--- config.mk ---
export PLATFORM = ihp-sg13g2
export DESIGN_NAME = pixel_raster_tagger
export DESIGN_NICKNAME = d
export VERILOG_FILES = /design/src/rtl/pixel_raster_tagger.sv
export SDC_FILE = /design/constraint.sdc
export NUM_CORES = 1
export LEC_CHECK = 0
export BUFFER_PORTS_ARGS = -buffer_cell sg13g2_buf_4
export CORE_MARGIN = 20
export CORE_UTILIZATION = 30
export DETAILED_ROUTE_END_ITERATION = 8
export HOLD_SLACK_MARGIN = 0.1
export SETUP_SLACK_MARGIN = 0.5
export SYNTH_ARGS = -nofsm -noshare
export SYNTH_HDL_FRONTEND = slang
export SYNTH_SLANG_ARGS = --single-unit
--- constraint.sdc ---
create_clock -name clk -period 1.8 [get_ports clk]
set_clock_uncertainty 0.2 [all_clocks]
set_input_delay 0.18 -clock clk [delete_from_list [all_inputs] [get_ports clk]]
set_output_delay 0.18 -clock clk [all_outputs]
set_load 0.02 [all_outputs]
--- src/rtl/pixel_raster_tagger.sv ---
// Raster position tracker: re-emits each valid pixel one cycle later, tagged with
// its column/row position, frame-edge flags, end-of-frame and a sticky sync error.
module pixel_raster_tagger #(
    parameter int DW   = 8,
    parameter int XB   = 10,
    parameter int YB   = 10,
    parameter int COLS = 640,
    parameter int ROWS = 480
) (
    input  logic          clk,
    input  logic          rst,
    input  logic          i_valid,
    input  logic [DW-1:0] i_data,
    input  logic          i_sof,
    output logic          o_valid,
    output logic [DW-1:0] o_data,
    output logic [XB-1:0] o_x,
    output logic [YB-1:0] o_y,
    output logic          o_col1,
    output logic          o_colN,
    output logic          o_row1,
    output logic          o_rowM,
    output logic          o_eof,
    output logic          o_sync_err
);

    typedef enum logic {WAIT_SOF, ACTIVE} state_t;

    localparam logic [XB-1:0] XLAST = XB'(COLS - 1);
    localparam logic [YB-1:0] YLAST = YB'(ROWS - 1);

    state_t        state_q, state_d;
    logic [XB-1:0] cx_q, cx_d;
    logic [YB-1:0] cy_q, cy_d;
    logic          accept;
    logic          badSof;
    logic [XB-1:0] px;
    logic [YB-1:0] py;

    logic          valid_q;
    logic [DW-1:0] data_q;
    logic [XB-1:0] x_q;
    logic [YB-1:0] y_q;
    logic          col1_q, colN_q, row1_q, rowM_q, eof_q, syncErr_q;

    // A start-of-frame pixel always lands at (0,0); otherwise it takes the tracked position.
    always_comb begin
        accept  = i_valid && ((state_q == ACTIVE) || i_sof);
        badSof  = i_valid && i_sof && (state_q == ACTIVE) && ((cx_q != '0) || (cy_q != '0));
        px      = i_sof ? '0 : cx_q;
        py      = i_sof ? '0 : cy_q;
        state_d = state_q;
        cx_d    = cx_q;
        cy_d    = cy_q;
        if (accept) begin
            state_d = ACTIVE;
            if (px == XLAST) begin
                cx_d = '0;
                cy_d = (py == YLAST) ? '0 : py + 1'b1;
            end else begin
                cx_d = px + 1'b1;
                cy_d = py;
            end
        end
    end

    // Data and coordinates hold through gaps; tag flags are forced low whenever o_valid is low.
    always_ff @(posedge clk) begin
        if (rst) begin
            state_q   <= WAIT_SOF;
            cx_q      <= '0;
            cy_q      <= '0;
            valid_q   <= 1'b0;
            data_q    <= '0;
            x_q       <= '0;
            y_q       <= '0;
            col1_q    <= 1'b0;
            colN_q    <= 1'b0;
            row1_q    <= 1'b0;
            rowM_q    <= 1'b0;
            eof_q     <= 1'b0;
            syncErr_q <= 1'b0;
        end else begin
            state_q <= state_d;
            cx_q    <= cx_d;
            cy_q    <= cy_d;
            valid_q <= accept;
            col1_q  <= accept && (px == '0);
            colN_q  <= accept && (px == XLAST);
            row1_q  <= accept && (py == '0);
            rowM_q  <= accept && (py == YLAST);
            eof_q   <= accept && (px == XLAST) && (py == YLAST);
            if (accept) begin
                data_q <= i_data;
                x_q    <= px;
                y_q    <= py;
            end
            if (badSof) begin
                syncErr_q <= 1'b1;
            end
        end
    end

    assign o_valid    = valid_q;
    assign o_data     = data_q;
    assign o_x        = x_q;
    assign o_y        = y_q;
    assign o_col1     = col1_q;
    assign o_colN     = colN_q;
    assign o_row1     = row1_q;
    assign o_rowM     = rowM_q;
    assign o_eof      = eof_q;
    assign o_sync_err = syncErr_q;

endmodule

--- ihp-sg13g2_excerpts/config.mk ---
# From ihp-sg13g2/config.mk (excerpt)
# The design's config.mk overrides what is set with ?=.
export DONT_USE_CELLS += \
sg13g2_lgcp_1 \
sg13g2_sighold \
sg13g2_slgcp_1 \
sg13g2_dfrbp_2
export CORE_MARGIN ?= 17.5
export PLACE_DENSITY ?= 0.65
export MIN_ROUTING_LAYER    ?= Metal2
export MAX_ROUTING_LAYER    ?= Metal5
--- ihp-sg13g2_excerpts/tech.lef ---
# From ihp-sg13g2/lef/sg13g2_tech.lef (excerpt)
LAYER Metal2
  TYPE ROUTING ;
  DIRECTION VERTICAL ;
  PITCH 0.48 ;
  WIDTH 0.20 ;
END Metal2
LAYER Metal3
  TYPE ROUTING ;
  DIRECTION HORIZONTAL ;
  PITCH 0.42 ;
  WIDTH 0.20 ;
END Metal3
LAYER Metal4
  TYPE ROUTING ;
  DIRECTION VERTICAL ;
  PITCH 0.48 ;
  WIDTH 0.20 ;
END Metal4
LAYER Metal5
  TYPE ROUTING ;
  DIRECTION HORIZONTAL ;
  PITCH 0.42 ;
  WIDTH 0.20 ;
END Metal5
# From ihp-sg13g2/lef/sg13g2_stdcell.lef (excerpt)
SITE CoreSite
  CLASS CORE ;
  SIZE 0.48 BY 3.78 ;
END CoreSite
--- ihp-sg13g2_excerpts/setRC.tcl ---
# From ihp-sg13g2/setRC.tcl (excerpt)
# kohm/um and pF/um, for estimates until the routed wires are extracted.
set_layer_rc -layer Metal2 -resistance 2.53519E-03 -capacitance 1.69121E-04
set_layer_rc -layer Metal3 -resistance 1.54329E-03 -capacitance 1.82832E-04
set_layer_rc -layer Metal4 -resistance 6.31424E-04 -capacitance 1.66454E-04
set_layer_rc -layer Metal5 -resistance 6.84051E-04 -capacitance 8.57431E-05
set_wire_rc -signal -resistance 2.07259E-03 -capacitance 1.73072E-04
set_wire_rc -clock -resistance 2.48603E-03 -capacitance 1.44812E-04
--- ihp-sg13g2_excerpts/cells.lib ---
/* Parts of the Liberty data used for synthesis and timing (excerpt, values as in the source). It
   holds, for a selection of cell families, the type with the most total area after synthesis of run
   1. It also covers part of the worst setup path after layout of run 1. Delay tables are given for
   some arcs of that path, cut to the rows and columns near its slews and loads. Everything else is
   left out. */
/* ihp-sg13g2/lib/sg13g2_stdcell_typ_1p20V_25C.lib */
library (sg13g2_stdcell_typ_1p20V_25C) {
  delay_model : table_lookup;
  capacitive_load_unit (1,pf);
  leakage_power_unit : "1pW";
  time_unit : "1ns";
  voltage_unit : "1V";
  nom_temperature : 25;
  nom_voltage : 1.2;
  operating_conditions (sg13g2_stdcell_typ_1p20V_25C) {
    process : 1;
    temperature : 25;
    voltage : 1.2;
  }
  lu_table_template (TIMING_DELAY_7x7ds1) {
    variable_1 : input_net_transition;
    variable_2 : total_output_net_capacitance;
  }
  cell (sg13g2_a22oi_1) {
    area : 10.8486;
    cell_leakage_power : 138.865;
    pin (Y) {
      direction : "output";
      function : "!((A1*A2)+(B1*B2))";
    }
    pin (A1) {
      direction : "input";
      capacitance : 0.00310361;
      rise_capacitance : 0.00308057;
      fall_capacitance : 0.00312665;
    }
    pin (A2) {
      direction : "input";
      capacitance : 0.00309569;
      rise_capacitance : 0.00314706;
      fall_capacitance : 0.00304433;
    }
    pin (B1) {
      direction : "input";
      capacitance : 0.00303787;
      rise_capacitance : 0.00317505;
      fall_capacitance : 0.0029007;
    }
    pin (B2) {
      direction : "input";
      capacitance : 0.00301539;
      rise_capacitance : 0.00307879;
      fall_capacitance : 0.002952;
    }
  }
  cell (sg13g2_buf_2) {
    area : 9.072;
    pin (X) {
      direction : "output";
      function : "A";
      timing () {
        related_pin : "A";
        timing_sense : positive_unate;
        timing_type : combinational;
        cell_fall (TIMING_DELAY_7x7ds1) {
          index_1 ("0.0966, 0.174");
          index_2 ("0.001, 0.0468");
          values ( \
            "0.0973287, 0.160149", \
            "0.121182, 0.185907" \
          );
        }
      }
    }
    pin (A) {
      direction : "input";
      capacitance : 0.00261926;
      rise_capacitance : 0.002663;
      fall_capacitance : 0.00257552;
    }
  }
  cell (sg13g2_dfrbpq_1) {
    area : 48.9888;
    cell_leakage_power : 510.516;
    pin (Q) {
      direction : "output";
      function : "IQ";
    }
    pin (CLK) {
      direction : "input";
      capacitance : 0.00276968;
      rise_capacitance : 0.00296935;
      fall_capacitance : 0.00253673;
    }
    pin (D) {
      direction : "input";
      capacitance : 0.00141962;
      rise_capacitance : 0.00140953;
      fall_capacitance : 0.00142972;
    }
    pin (RESET_B) {
      direction : "input";
      capacitance : 0.00508666;
      rise_capacitance : 0.00509659;
      fall_capacitance : 0.00507838;
    }
    ff (IQ,IQN) {
      clear : "RESET_B'";
      clocked_on : "CLK";
      next_state : "D";
    }
  }
  cell (sg13g2_nand2_1) {
    area : 7.2576;
    cell_leakage_power : 81.2456;
    pin (Y) {
      direction : "output";
      function : "!(A*B)";
    }
    pin (A) {
      direction : "input";
      capacitance : 0.00288593;
      rise_capacitance : 0.00292764;
      fall_capacitance : 0.00284422;
    }
    pin (B) {
      direction : "input";
      capacitance : 0.00297812;
      rise_capacitance : 0.00309603;
      fall_capacitance : 0.0028602;
    }
  }
  cell (sg13g2_nand3_1) {
    area : 9.072;
    pin (Y) {
      direction : "output";
      function : "!(A*B*C)";
      timing () {
        related_pin : "B";
        timing_sense : negative_unate;
        timing_type : combinational;
        cell_rise (TIMING_DELAY_7x7ds1) {
          index_1 ("0.0186, 0.0966");
          index_2 ("0.001, 0.0234, 0.039");
          values ( \
            "0.0295372, 0.0930953, 0.136422", \
            "0.057047, 0.136423, 0.18092" \
          );
        }
      }
    }
    pin (A) {
      direction : "input";
      capacitance : 0.00287977;
      rise_capacitance : 0.00291574;
      fall_capacitance : 0.0028438;
    }
    pin (B) {
      direction : "input";
      capacitance : 0.00300949;
      rise_capacitance : 0.00311491;
      fall_capacitance : 0.00290407;
    }
    pin (C) {
      direction : "input";
      capacitance : 0.00297917;
      rise_capacitance : 0.00310025;
      fall_capacitance : 0.00285809;
    }
  }
  cell (sg13g2_nor2_1) {
    area : 7.2576;
    cell_leakage_power : 82.9235;
    pin (Y) {
      direction : "output";
      function : "!(A+B)";
    }
    pin (A) {
      direction : "input";
      capacitance : 0.00304068;
      rise_capacitance : 0.00301218;
      fall_capacitance : 0.00306918;
    }
    pin (B) {
      direction : "input";
      capacitance : 0.00291906;
      rise_capacitance : 0.00299277;
      fall_capacitance : 0.00284534;
    }
  }
  cell (sg13g2_nor3_2) {
    area : 16.3296;
    pin (Y) {
      direction : "output";
      function : "!(A+B+C)";
      timing () {
        related_pin : "B";
        timing_sense : negative_unate;
        timing_type : combinational;
        cell_rise (TIMING_DELAY_7x7ds1) {
          index_1 ("0.0186, 0.0966, 0.174");
          index_2 ("0.001, 0.0468, 0.078");
          values ( \
            "0.0646975, 0.269395, 0.406645", \
            "0.0892436, 0.298488, 0.43628", \
            "0.103805, 0.324675, 0.46273" \
          );
        }
      }
    }
    pin (A) {
      direction : "input";
      capacitance : 0.00575969;
      rise_capacitance : 0.00569391;
      fall_capacitance : 0.00582547;
    }
    pin (B) {
      direction : "input";
      capacitance : 0.0057518;
      rise_capacitance : 0.00575015;
      fall_capacitance : 0.00575344;
    }
    pin (C) {
      direction : "input";
      capacitance : 0.00557185;
      rise_capacitance : 0.00574315;
      fall_capacitance : 0.00540054;
    }
  }
  cell (sg13g2_or3_1) {
    area : 12.7008;
    pin (X) {
      direction : "output";
      function : "(A+B+C)";
      timing () {
        related_pin : "B";
        timing_sense : positive_unate;
        timing_type : combinational;
        cell_fall (TIMING_DELAY_7x7ds1) {
          index_1 ("0.0966, 0.174");
          index_2 ("0.001, 0.0234, 0.039");
          values ( \
            "0.156272, 0.231527, 0.269774", \
            "0.177169, 0.254006, 0.292505" \
          );
        }
      }
    }
    pin (A) {
      direction : "input";
      capacitance : 0.00259423;
      rise_capacitance : 0.00260481;
      fall_capacitance : 0.00258366;
    }
    pin (B) {
      direction : "input";
      capacitance : 0.00252763;
      rise_capacitance : 0.00256438;
      fall_capacitance : 0.00249088;
    }
    pin (C) {
      direction : "input";
      capacitance : 0.00240308;
      rise_capacitance : 0.00249939;
      fall_capacitance : 0.00230678;
    }
  }
}
Use of the excerpt's cells after synthesis of run 1.
Instances and area: dfrbpq_1 (number 56, total area 2743.4 sq um); nand2_1 (number 41, total area 297.6 sq um); nor2_1 (number 36, total area 261.3 sq um); a22oi_1 (number 20, total area 217.0 sq um); nand3_1 (number 23, total area 208.7 sq um); nor3_2 (number 3, total area 49.0 sq um); or3_1 (number 2, total area 25.4 sq um); other types (23) (number 119, total area 1155.8 sq um); total (number 300, total area 4958.0 sq um).

Cell delays on the worst setup path of the routed design of run 1. Extracted parasitics: loads include the wires, and delays are computed at the effective capacitance, not at the whole load.

Path kind: flip-flop to flip-flop. Clock arrival at the launching flip-flop: 0.2403 ns.

Arcs: dfrbpq_2 (timing arc CLK->Q, edges rise->rise, wire delay to the input 0.0000 ns, input slew 0.0500 ns, load capacitance 0.0230 pF, arc delay 0.2169 ns); nand4_1 (timing arc D->Y, edges rise->fall, wire delay to the input 0.0006 ns, input slew 0.0586 ns, load capacitance 0.0060 pF, arc delay 0.1359 ns); buf_2 (timing arc A->X, edges fall->fall, wire delay to the input 0.0001 ns, input slew 0.1052 ns, load capacitance 0.0193 pF, arc delay 0.1251 ns); nor3_2 (timing arc B->Y, edges fall->rise, wire delay to the input 0.0001 ns, input slew 0.0433 ns, load capacitance 0.0293 pF, arc delay 0.1998 ns); nand4_1 (timing arc A->Y, edges rise->fall, wire delay to the input 0.0004 ns, input slew 0.2168 ns, load capacitance 0.0105 pF, arc delay 0.1984 ns); or3_1 (timing arc B->X, edges fall->fall, wire delay to the input 0.0000 ns, input slew 0.1697 ns, load capacitance 0.0036 pF, arc delay 0.1848 ns); nand3_1 (timing arc B->Y, edges fall->rise, wire delay to the input 0.0000 ns, input slew 0.0393 ns, load capacitance 0.0021 pF, arc delay 0.0401 ns).

Arrival time: 1.3426 ns. Data required time: 1.7233 ns. Path slack: 0.3807 ns.

==> PnR_summary.wiki, run 1 <==
{| class="wikitable"
! Metric !! Value
|-
| Run status || finished with violations
|-
| Violated checks || hold timing
|-
| Worst Setup EP || cy_q[6]
|-
| Core area || 16,000 µm²
|-
| Fin util || 0.438
|-
| Critical path origin || cx_q[6]
|-
| Length of the first detailed-routing pass in iterations || 4
|-
| Overall die area || roughly 28,000 µm²
|-
| Leading cell types in the layout, fill and taps excluded || sg13g2_buf_1 (61), sg13g2_tiehi (56), sg13g2_buf_4 (55), sg13g2_dfrbpq_1 (45), sg13g2_nand2_1 (41)
|-
| Post-Syn Area || a little under 5000 µm²
|-
| FF+latch count, synth || 56
|-
| Highest achievable clock rate || 705 MHz
|-
| Placement Cell Area || between 6000 and 7000 µm²
|-
| Crit path arrival time || roughly 1.3 ns
|-
| Routed vias || between 2,000 and 3,000
|-
| Number of setup violations in the final report || 0
|-
| Boundary pin count || 47
|-
| Vias in the first global route || between 2,000 and 3,000
|-
| Startpoint of the worst-slack reg-to-reg timing path || cx_q[6]
|-
| Final weighted congestion in routability-driven placement || roughly 0.49
|-
| Actual transition at the worst max-transition pin || 0.220 ns
|-
| Width of the die || 169 µm
|-
| Detail-routed via count per cell || about 5.7
|-
| Clock-pin slew on the worst setup and hold paths || about 0.05 ns
|-
| Crit Path Category || reg -> reg
|-
| Metal3 usage in global routing || 0.0811
|-
| Total half-perimeter wirelength after legalization and detailed placement || just under 8000 µm
|-
| Maximum number of pins on one net before global-route repair || 9
|-
| Number of antenna violations at the first check in global routing || 0
|-
| Number of rows created at floorplan || 33
|-
| Synthesized area per cell || ~17 µm²
|-
| Metal2 GRT Util || 0.133
|-
| Antenna Cells || 0
|-
| Total leakage power || approximately 600 nW
|-
| TritonCTS Buffers || 9
|-
| Initial drt markers || ~150
|-
| Most frequent standard cell in the layout excluding fill and tap cells || sg13g2_buf_1
|-
| Antenna Nets Post-Route || 0
|-
| Post-route worst hold slack || -0.0160 ns
|-
| Total of fill cells in the finished design || slightly above 1,000
|-
| Overflow left after global routing || 0
|-
| Number of well taps || 0
|-
| Number of sinks driven by the clock tree || 56
|-
| Drt wl/cell || ~23 µm
|-
| Reg-to-reg setup timing slack || ~0.38 ns
|-
| Clock root buffer || sg13g2_buf_4
|-
| Critical path fanouts, max || 5
|-
| Die Span Y || between 150 and 200 µm
|-
| Startpoint type of the worst setup path || flip-flop
|-
| Worst supply voltage drop on vdd || between 3 and 4 mV
|-
| Count of H-tree levels built during CTS || 3
|-
| Yosys synthesis warning count || 1
|-
| Relative max-transition margin || 0.912
|-
| Yosys cell types || 30
|-
| Share of final-layout standard cells stronger than drive strength 1 || 0.196
|-
| Depth of the most critical reg-to-reg path || 6
|-
| Number of instances in the synthesized netlist || 300
|-
| Power density over cell area || between 300 and 400 nW/µm²
|-
| Maxcap violations || 0
|-
| NumNets Final || approximately 500
|-
| Synth-to-Final Area Change || 41.3%
|-
| Final-report max-slew violation count || 0
|-
| Post-route fraction of the period consumed by the critical path || 0.788
|-
| Layer with the highest usage after global routing || Metal2
|-
| DRC errors left || 0
|-
| Worst r2r dst || cy_q[6]
|-
| Global-route wire length before repair || approximately 17,000 µm
|-
| Worst Path Required || approximately 1.7 ns
|-
| Initial standard-cell utilization of the core || 0.310
|-
| Seq/Total Area, Yosys || 0.553
|-
| GRT Overall Usage || 0.0526
|-
| Port Buffer Count || 46
|-
| Metal4 Use GR || 0.00193
|-
| Buffer levels on the longest clock path || 2
|-
| Capturing element type of the critical path || flip-flop
|-
| Routed wire length || 11,200 µm
|-
| Total count of hold-check failures in the final report || 1
|-
| Total Negative Setup Slacks || 0 ns
|-
| CTS tree || done
|-
| Clock network latency to the later pin of the worst-skew pair || 0.24 ns
|-
| Setup repair after global routing missed its margin || yes
|-
| Max-fanout violation count || 0
|-
| Min-delay worst type || in -> reg
|-
| Final critical path time including I/O delays and setup || 1.42 ns
|-
| Final instance area || between 7000 and 8000 µm²
|}
synth_stat cells:
| library cell | n | share of area |
|---|---|---|
| sg13g2_a21o_1 | 1 | 0.0026 |
| sg13g2_a21oi_1 | 22 | 0.040 |
| sg13g2_a22oi_1 | 20 | 0.044 |
| sg13g2_and2_1 | 2 | 0.0037 |
| sg13g2_and3_1 | 3 | 0.0077 |
| sg13g2_and4_1 | 1 | 0.0029 |
| sg13g2_buf_1 | 16 | 0.023 |
| sg13g2_buf_4 | 1 | 0.0029 |
| sg13g2_dfrbpq_1 | 56 | 0.55 |
| sg13g2_inv_1 | 9 | 0.0099 |
| sg13g2_mux2_1 | 2 | 0.0073 |
| sg13g2_nand2_1 | 41 | 0.060 |
| sg13g2_nand2b_1 | 3 | 0.0055 |
| sg13g2_nand3_1 | 23 | 0.042 |
| sg13g2_nand3b_1 | 3 | 0.0077 |
| sg13g2_nand4_1 | 14 | 0.031 |
| sg13g2_nor2_1 | 36 | 0.053 |
| sg13g2_nor2_2 | 1 | 0.0022 |
| sg13g2_nor2b_1 | 7 | 0.013 |
| sg13g2_nor3_1 | 7 | 0.013 |
| sg13g2_nor3_2 | 3 | 0.0099 |
| sg13g2_nor4_1 | 6 | 0.013 |
| sg13g2_nor4_2 | 2 | 0.0088 |
| sg13g2_o21ai_1 | 13 | 0.024 |
| sg13g2_or2_1 | 1 | 0.0018 |
| sg13g2_or3_1 | 2 | 0.0051 |
| sg13g2_or4_1 | 1 | 0.0029 |
| sg13g2_tiehi | 1 | 0.0015 |
| sg13g2_xnor2_1 | 2 | 0.0059 |
| sg13g2_xor2_1 | 1 | 0.0029 |
registers in the layout (all words and copies together) (netlist names):
| signal | flops |
|---|---|
| o_y | 10 |
| o_eof | 1 |
| cx_q | 10 |
| o_data | 8 |
| cy_q | 10 |
| o_colN | 1 |
| o_rowM | 1 |
| o_row1 | 1 |
| o_x | 10 |
| o_valid | 1 |
| state_q | 1 |
| o_col1 | 1 |
| o_sync_err | 1 |
cells by family after synthesis:
| family | Yosys count | share of synthesized area |
|---|---|---|
| xor gates and xnor gates | 3 | 0.00878 |
| muxes | 2 | 0.00732 |
| AOI/OAI and AO/OA | 56 | 0.110 |
| DFF | 56 | 0.553 |
| and+or+nand+nor | 156 | 0.283 |
| buffers and inverters | 26 | 0.0362 |
| other | 1 | 0.00146 |
worst max-delay path: stages (launching register included):
cell and delay (ns):
sg13g2_dfrbpq_2 0.22, sg13g2_nand4_1 0.14, sg13g2_buf_2 0.13, sg13g2_nor3_2 0.20
sg13g2_nand4_1 0.20, sg13g2_or3_1 0.18, sg13g2_nand3_1 0.04
what timing repair did:
item | in CTS | in global routing
hold buffers | 19 | 1
setup buffers | 22 | 23
endpoints found under the hold margin | 26 | 7
gates resized for setup | 13 | 14
pin swaps | 10 | 23
endpoints found under the setup margin | 42 | 45
per-layer routing:
layer | share of wire | routed length (µm) | vias to the layer above
Metal5 | 0.0020 | 22 | -
Metal4 | 0.065 | 728 | 2
Metal3 | 0.42 | 4690 | 124
Metal2 | 0.51 | 5730 | 1223
Metal1 | - | - | 1429
power breakdown:
group          internal [W]  switching, W
logic             0.0000720     0.0000848
registers           0.00170    0.00000784
clock network      0.000222      0.000262
total               0.00199      0.000355
worst min path at each step:
stage                     startpoint    endpoint  slack (ns)  cells past startpoint
after floorplan            i_data[0]   o_data[0]        0.09                      2
after global placement    o_sync_err  o_sync_err        0.08                      2
after detailed placement  o_sync_err  o_sync_err         0.1                      2
after CTS                    i_valid     cx_q[4]       -0.03                      3
after global routing         i_valid     cx_q[4]       -0.03                      3
final                        i_valid     cx_q[4]       -0.02                      3
cell type report:
type                            count  area, µm²  share of cell area
Tie cell                           56        406              0.0580
Multi-Input combinational cell    217       2070               0.296
Clock buffer                       15        174              0.0249
Sequential cell                    56       2760               0.394
Inverter                            9       49.0             0.00699
Timing Repair Buffer              137       1540               0.220
stage by stage:
stage / total power, W / hold WS, ns / instances / worst slack [ns]
5_1_grt: 0.00243 / -0.0307 / 490 / 0.289
4_1_cts: 0.00236 / -0.0302 / 466 / 0.481
3_3_place_gp: 0.00185 / 0.0824 / 410 / 0.218
6_report: 0.00235 / -0.0160 / 490 / 0.381
2_1_floorplan: 0.00179 / 0.0858 / 355 / 0.462
3_5_place_dp: 0.00185 / 0.0950 / 410 / 0.240
Power figures use the tool's default switching activity.
==> run 2, diff against run 1 <==
==> constraint.sdc (replaced) <==
create_clock -name clk -period 1.3 [get_ports clk]
set_clock_uncertainty 0.2 [all_clocks]
set_input_delay 0.13 -clock clk [delete_from_list [all_inputs] [get_ports clk]]
set_output_delay 0.13 -clock clk [all_outputs]
set_load 0.02 [all_outputs]
==> run 2 against run 1 <==
The flow finishes with violations (hold timing, setup timing). Sequential share of layout area shrank 6.1 points. Wire length increased by 14%. Utilization rose by 9.0 points. Clock power grew 42%. Critical endpoint unchanged. Largest cell class unchanged. Largest power group unchanged. Highest routed layer unchanged.
==> PnR_summary.wiki, run 2 (synthesized netlist as in run 1, its figures left out) <==
{| class="wikitable"
! Metric !! Value
|-
| Startpoint of the worst-slack reg-to-reg timing path || cx_q[0] (was cx_q[6])
|-
| Final critical path time including I/O delays and setup || 1.38 ns (was 1.42 ns)
|-
| Detail-routed via count per cell || 5.53 (was 5.67)
|-
| Post-Place Worst Slack || -0.0867 ns (was 0.240 ns)
|-
| Max-fanout violation count || 0 (unchanged)
|-
| Boundary pin count || 47 (unchanged)
|-
| Core area || 16,000 µm² (unchanged)
|-
| Total count of hold-check failures in the final report || 7 (was 1)
|-
| Leading cell types in the layout, fill and taps excluded || sg13g2_buf_1 (89), sg13g2_tiehi (56), sg13g2_buf_8 (56), sg13g2_dfrbpq_2 (39), sg13g2_nor2_1 (29) (was sg13g2_buf_1 (61), sg13g2_tiehi (56), sg13g2_buf_4 (55), sg13g2_dfrbpq_1 (45), sg13g2_nand2_1 (41))
|-
| Total leakage power || 554 nW (was 590 nW)
|-
| Area of combinational cells with multiple inputs || 2300 µm² (was 2070 µm²)
|-
| Share of final-layout standard cells stronger than drive strength 1 || 0.388 (was 0.196)
|-
| Startpoint type of the worst setup path || flip-flop (unchanged)
|-
| Worst supply voltage drop on vdd || 4.96 mV (was 3.17 mV)
|-
| Cell Chain, Critical Path || nand4_1, buf_2, nor3_2, buf_8, nand4_1, or3_1, nand3_1 (was nand4_1, buf_2, nor3_2, nand4_1, or3_1, nand3_1)
|-
| Most frequent standard cell in the layout excluding fill and tap cells || sg13g2_buf_1 (unchanged)
|-
| Maximum number of pins on one net before global-route repair || 9 (unchanged)
|-
| NumNets Final || 547 (was 498)
|-
| Critical path fanouts, max || 5 (unchanged)
|-
| Crit path arrival time || 1.30 ns (was 1.34 ns)
|-
| Depth of the most critical reg-to-reg path || 7 (was 6)
|-
| Clock network latency to the later pin of the worst-skew pair || 0.24 ns (about the same)
|-
| Slowest Stage Delay on Critical Path || 0.21 ns (was 0.22 ns)
|-
| Final worst-path setup slack || -0.0767 ns (was 0.381 ns)
|-
| Drt wl/cell || 23.6 µm (was 22.8 µm)
|-
| Power density over cell area || 406 nW/µm² (was 335 nW/µm²)
|-
| Capturing element type of the critical path || flip-flop (unchanged)
|-
| Critical path origin || cx_q[0] (was cx_q[6])
|-
| Width of the die || 169 µm (unchanged)
|-
| Post-CTS Hold Buffers || 8 (was 19)
|-
| Length of the first detailed-routing pass in iterations || 4 (unchanged)
|-
| Post-route worst hold slack || -0.0733 ns (was -0.0160 ns)
|-
| Number of rows created at floorplan || 33 (unchanged)
|-
| Post-layout power || 0.00343 W (was 0.00235 W)
|-
| Antenna Cells || 0 (unchanged)
|-
| Clock root buffer || sg13g2_buf_4 (unchanged)
|-
| Final weighted congestion in routability-driven placement || 0.476 (was 0.487)
|-
| Die Span Y || 169 µm (unchanged)
|-
| Run status || finished with violations (unchanged)
|-
| Global-route wire length before repair || 19,200 µm (was 17,000 µm)
|-
| Final-report max-slew violation count || 0 (unchanged)
|-
| DRC errors left || 0 (unchanged)
|-
| Overall die area || 28,400 µm² (unchanged)
|-
| Routed vias || 2,981 (was 2,778)
|-
| Overflow left after global routing || 0 (unchanged)
|-
| Number of sinks driven by the clock tree || 56 (unchanged)
|-
| Vias in the first global route || 2,967 (was 2,711)
|-
| GRT Overall Usage || 0.0594 (was 0.0526)
|-
| Worst r2r dst || cy_q[6] (unchanged)
|-
| Worst Setup EP || cy_q[6] (unchanged)
|-
| Most prevalent standard cell on the critical path || sg13g2_nand4_1 (unchanged)
|-
| Routed wire length || 12,700 µm (was 11,200 µm)
|-
| Register area || 2810 µm² (was 2760 µm²)
|-
| Actual transition at the worst max-transition pin || 0.242 ns (was 0.220 ns)
|-
| Setup repair after global routing missed its margin || yes (unchanged)
|-
| Number of well taps || 0 (unchanged)
|-
| Relative max-transition margin || 0.903 (was 0.912)
|-
| Initial standard-cell utilization of the core || 0.310 (unchanged)
|-
| Number of stages on the worst hold path || 3 (unchanged)
|-
| Crit Path Category || reg -> reg (unchanged)
|-
| Number of setup violations in the final report || 15 (was 0)
|-
| Total of fill cells in the finished design || 848 (was 1,008)
|-
| Reg-to-reg setup timing slack || -0.08 ns (was 0.38 ns)
|-
| Buffer levels on the longest clock path || 2 (unchanged)
|-
| Total half-perimeter wirelength after legalization and detailed placement || 8740 µm (was 7830 µm)
|-
| Count of H-tree levels built during CTS || 3 (unchanged)
|-
| Initial drt markers || 165 (was 148)
|-
| CTS tree || done (unchanged)
|-
| Antenna Nets Post-Route || 0 (unchanged)
|-
| Post-route fraction of the period consumed by the critical path || 1.06 (was 0.788)
|-
| Number of antenna violations at the first check in global routing || 0 (unchanged)
|-
| Highest achievable clock rate || 726 MHz (was 705 MHz)
|-
| Clock-pin slew on the worst setup and hold paths || 0.05 ns (about the same)
|-
| Port Buffer Count || 46 (unchanged)
|-
| Min-delay worst type || in -> reg (unchanged)
|-
| Critical Path Slowest Stage Cell || sg13g2_dfrbpq_2 (unchanged)
|-
| Worst Path Required || 1.22 ns (was 1.72 ns)
|-
| Maxcap violations || 0 (unchanged)
|-
| TritonCTS Buffers || 9 (unchanged)
|-
| Violated checks || hold timing, setup timing (was hold timing)
|-
| Synth-to-Final Area Change || 70.3% (was 41.3%)
|}
-- run 2: cell types whose count changed in the layout (fill, tap and decap cells not counted), sizes merged --
cell / delta
buf: +61
dlygate4sd3: -12
-- run 2: critical path, delay by kind of cell (launching register included) --
| family | cells | cell delay, ns |
|---|---|---|
| buffers and inverters | 2 | 0.25 |
| flip-flops | 1 | 0.21 |
| AND/OR/NAND/NOR | 5 | 0.59 |
-- run 2: how the worst min path moves through the flow --
stage	start	to	slack [ns]
3_3_place_gp	o_sync_err	o_sync_err	0.08
5_1_grt	i_valid	cx_q[4]	-0.10
2_1_floorplan	i_data[0]	o_data[0]	0.04
4_1_cts	i_valid	cx_q[4]	-0.11
3_5_place_dp	o_data[7]	o_data[7]	0.09
6_report	i_valid	cx_q[4]	-0.07
-- run 2: power by group --
part	total (W)	switching, W	internal (W)
Clock	0.000687	0.000379	0.000308
Sequential	0.00237	0.0000106	0.00236
Combinational	0.000376	0.000167	0.000208
-- run 2: metal layers --
metal   up-vias  routed length [µm]  GRT usage
Metal1     1522                   -          -
Metal2     1326                6810      0.158
Metal3      131                5110     0.0883
Metal4        2                 800          0
Metal5        -                   5          0
-- run 2: cell type report --
type                            instances  share of cell area
Clock buffer                           15              0.0206
Inverter                                9             0.00967
Multi-Input combinational cell        217               0.272
Sequential cell                        56               0.333
Tie cell                               56              0.0481
Timing Repair Buffer                  186               0.316
-- run 2: stage by stage --
step                instance area (µm²)   util  setup TNS [ns]  instances
floorplan                          5640      -         -0.0347        355
global placement                   6540  0.409          -0.366        447
detailed placement                 6540  0.409          -0.561        447
CTS                                8090  0.506        -0.00876        520
global route                       8450  0.528           -2.06        539
finish                             8450  0.528          -0.580        539
-- run 2: repair_timing --
item | CTS | global route
endpoints found under the setup margin | 90 | 91
hold endpoints to repair | 39 | 26
cloned | 0 | 0
setup buffers | 50 | 19
resized for setup | 129 | 34
pin swaps | 66 | 32
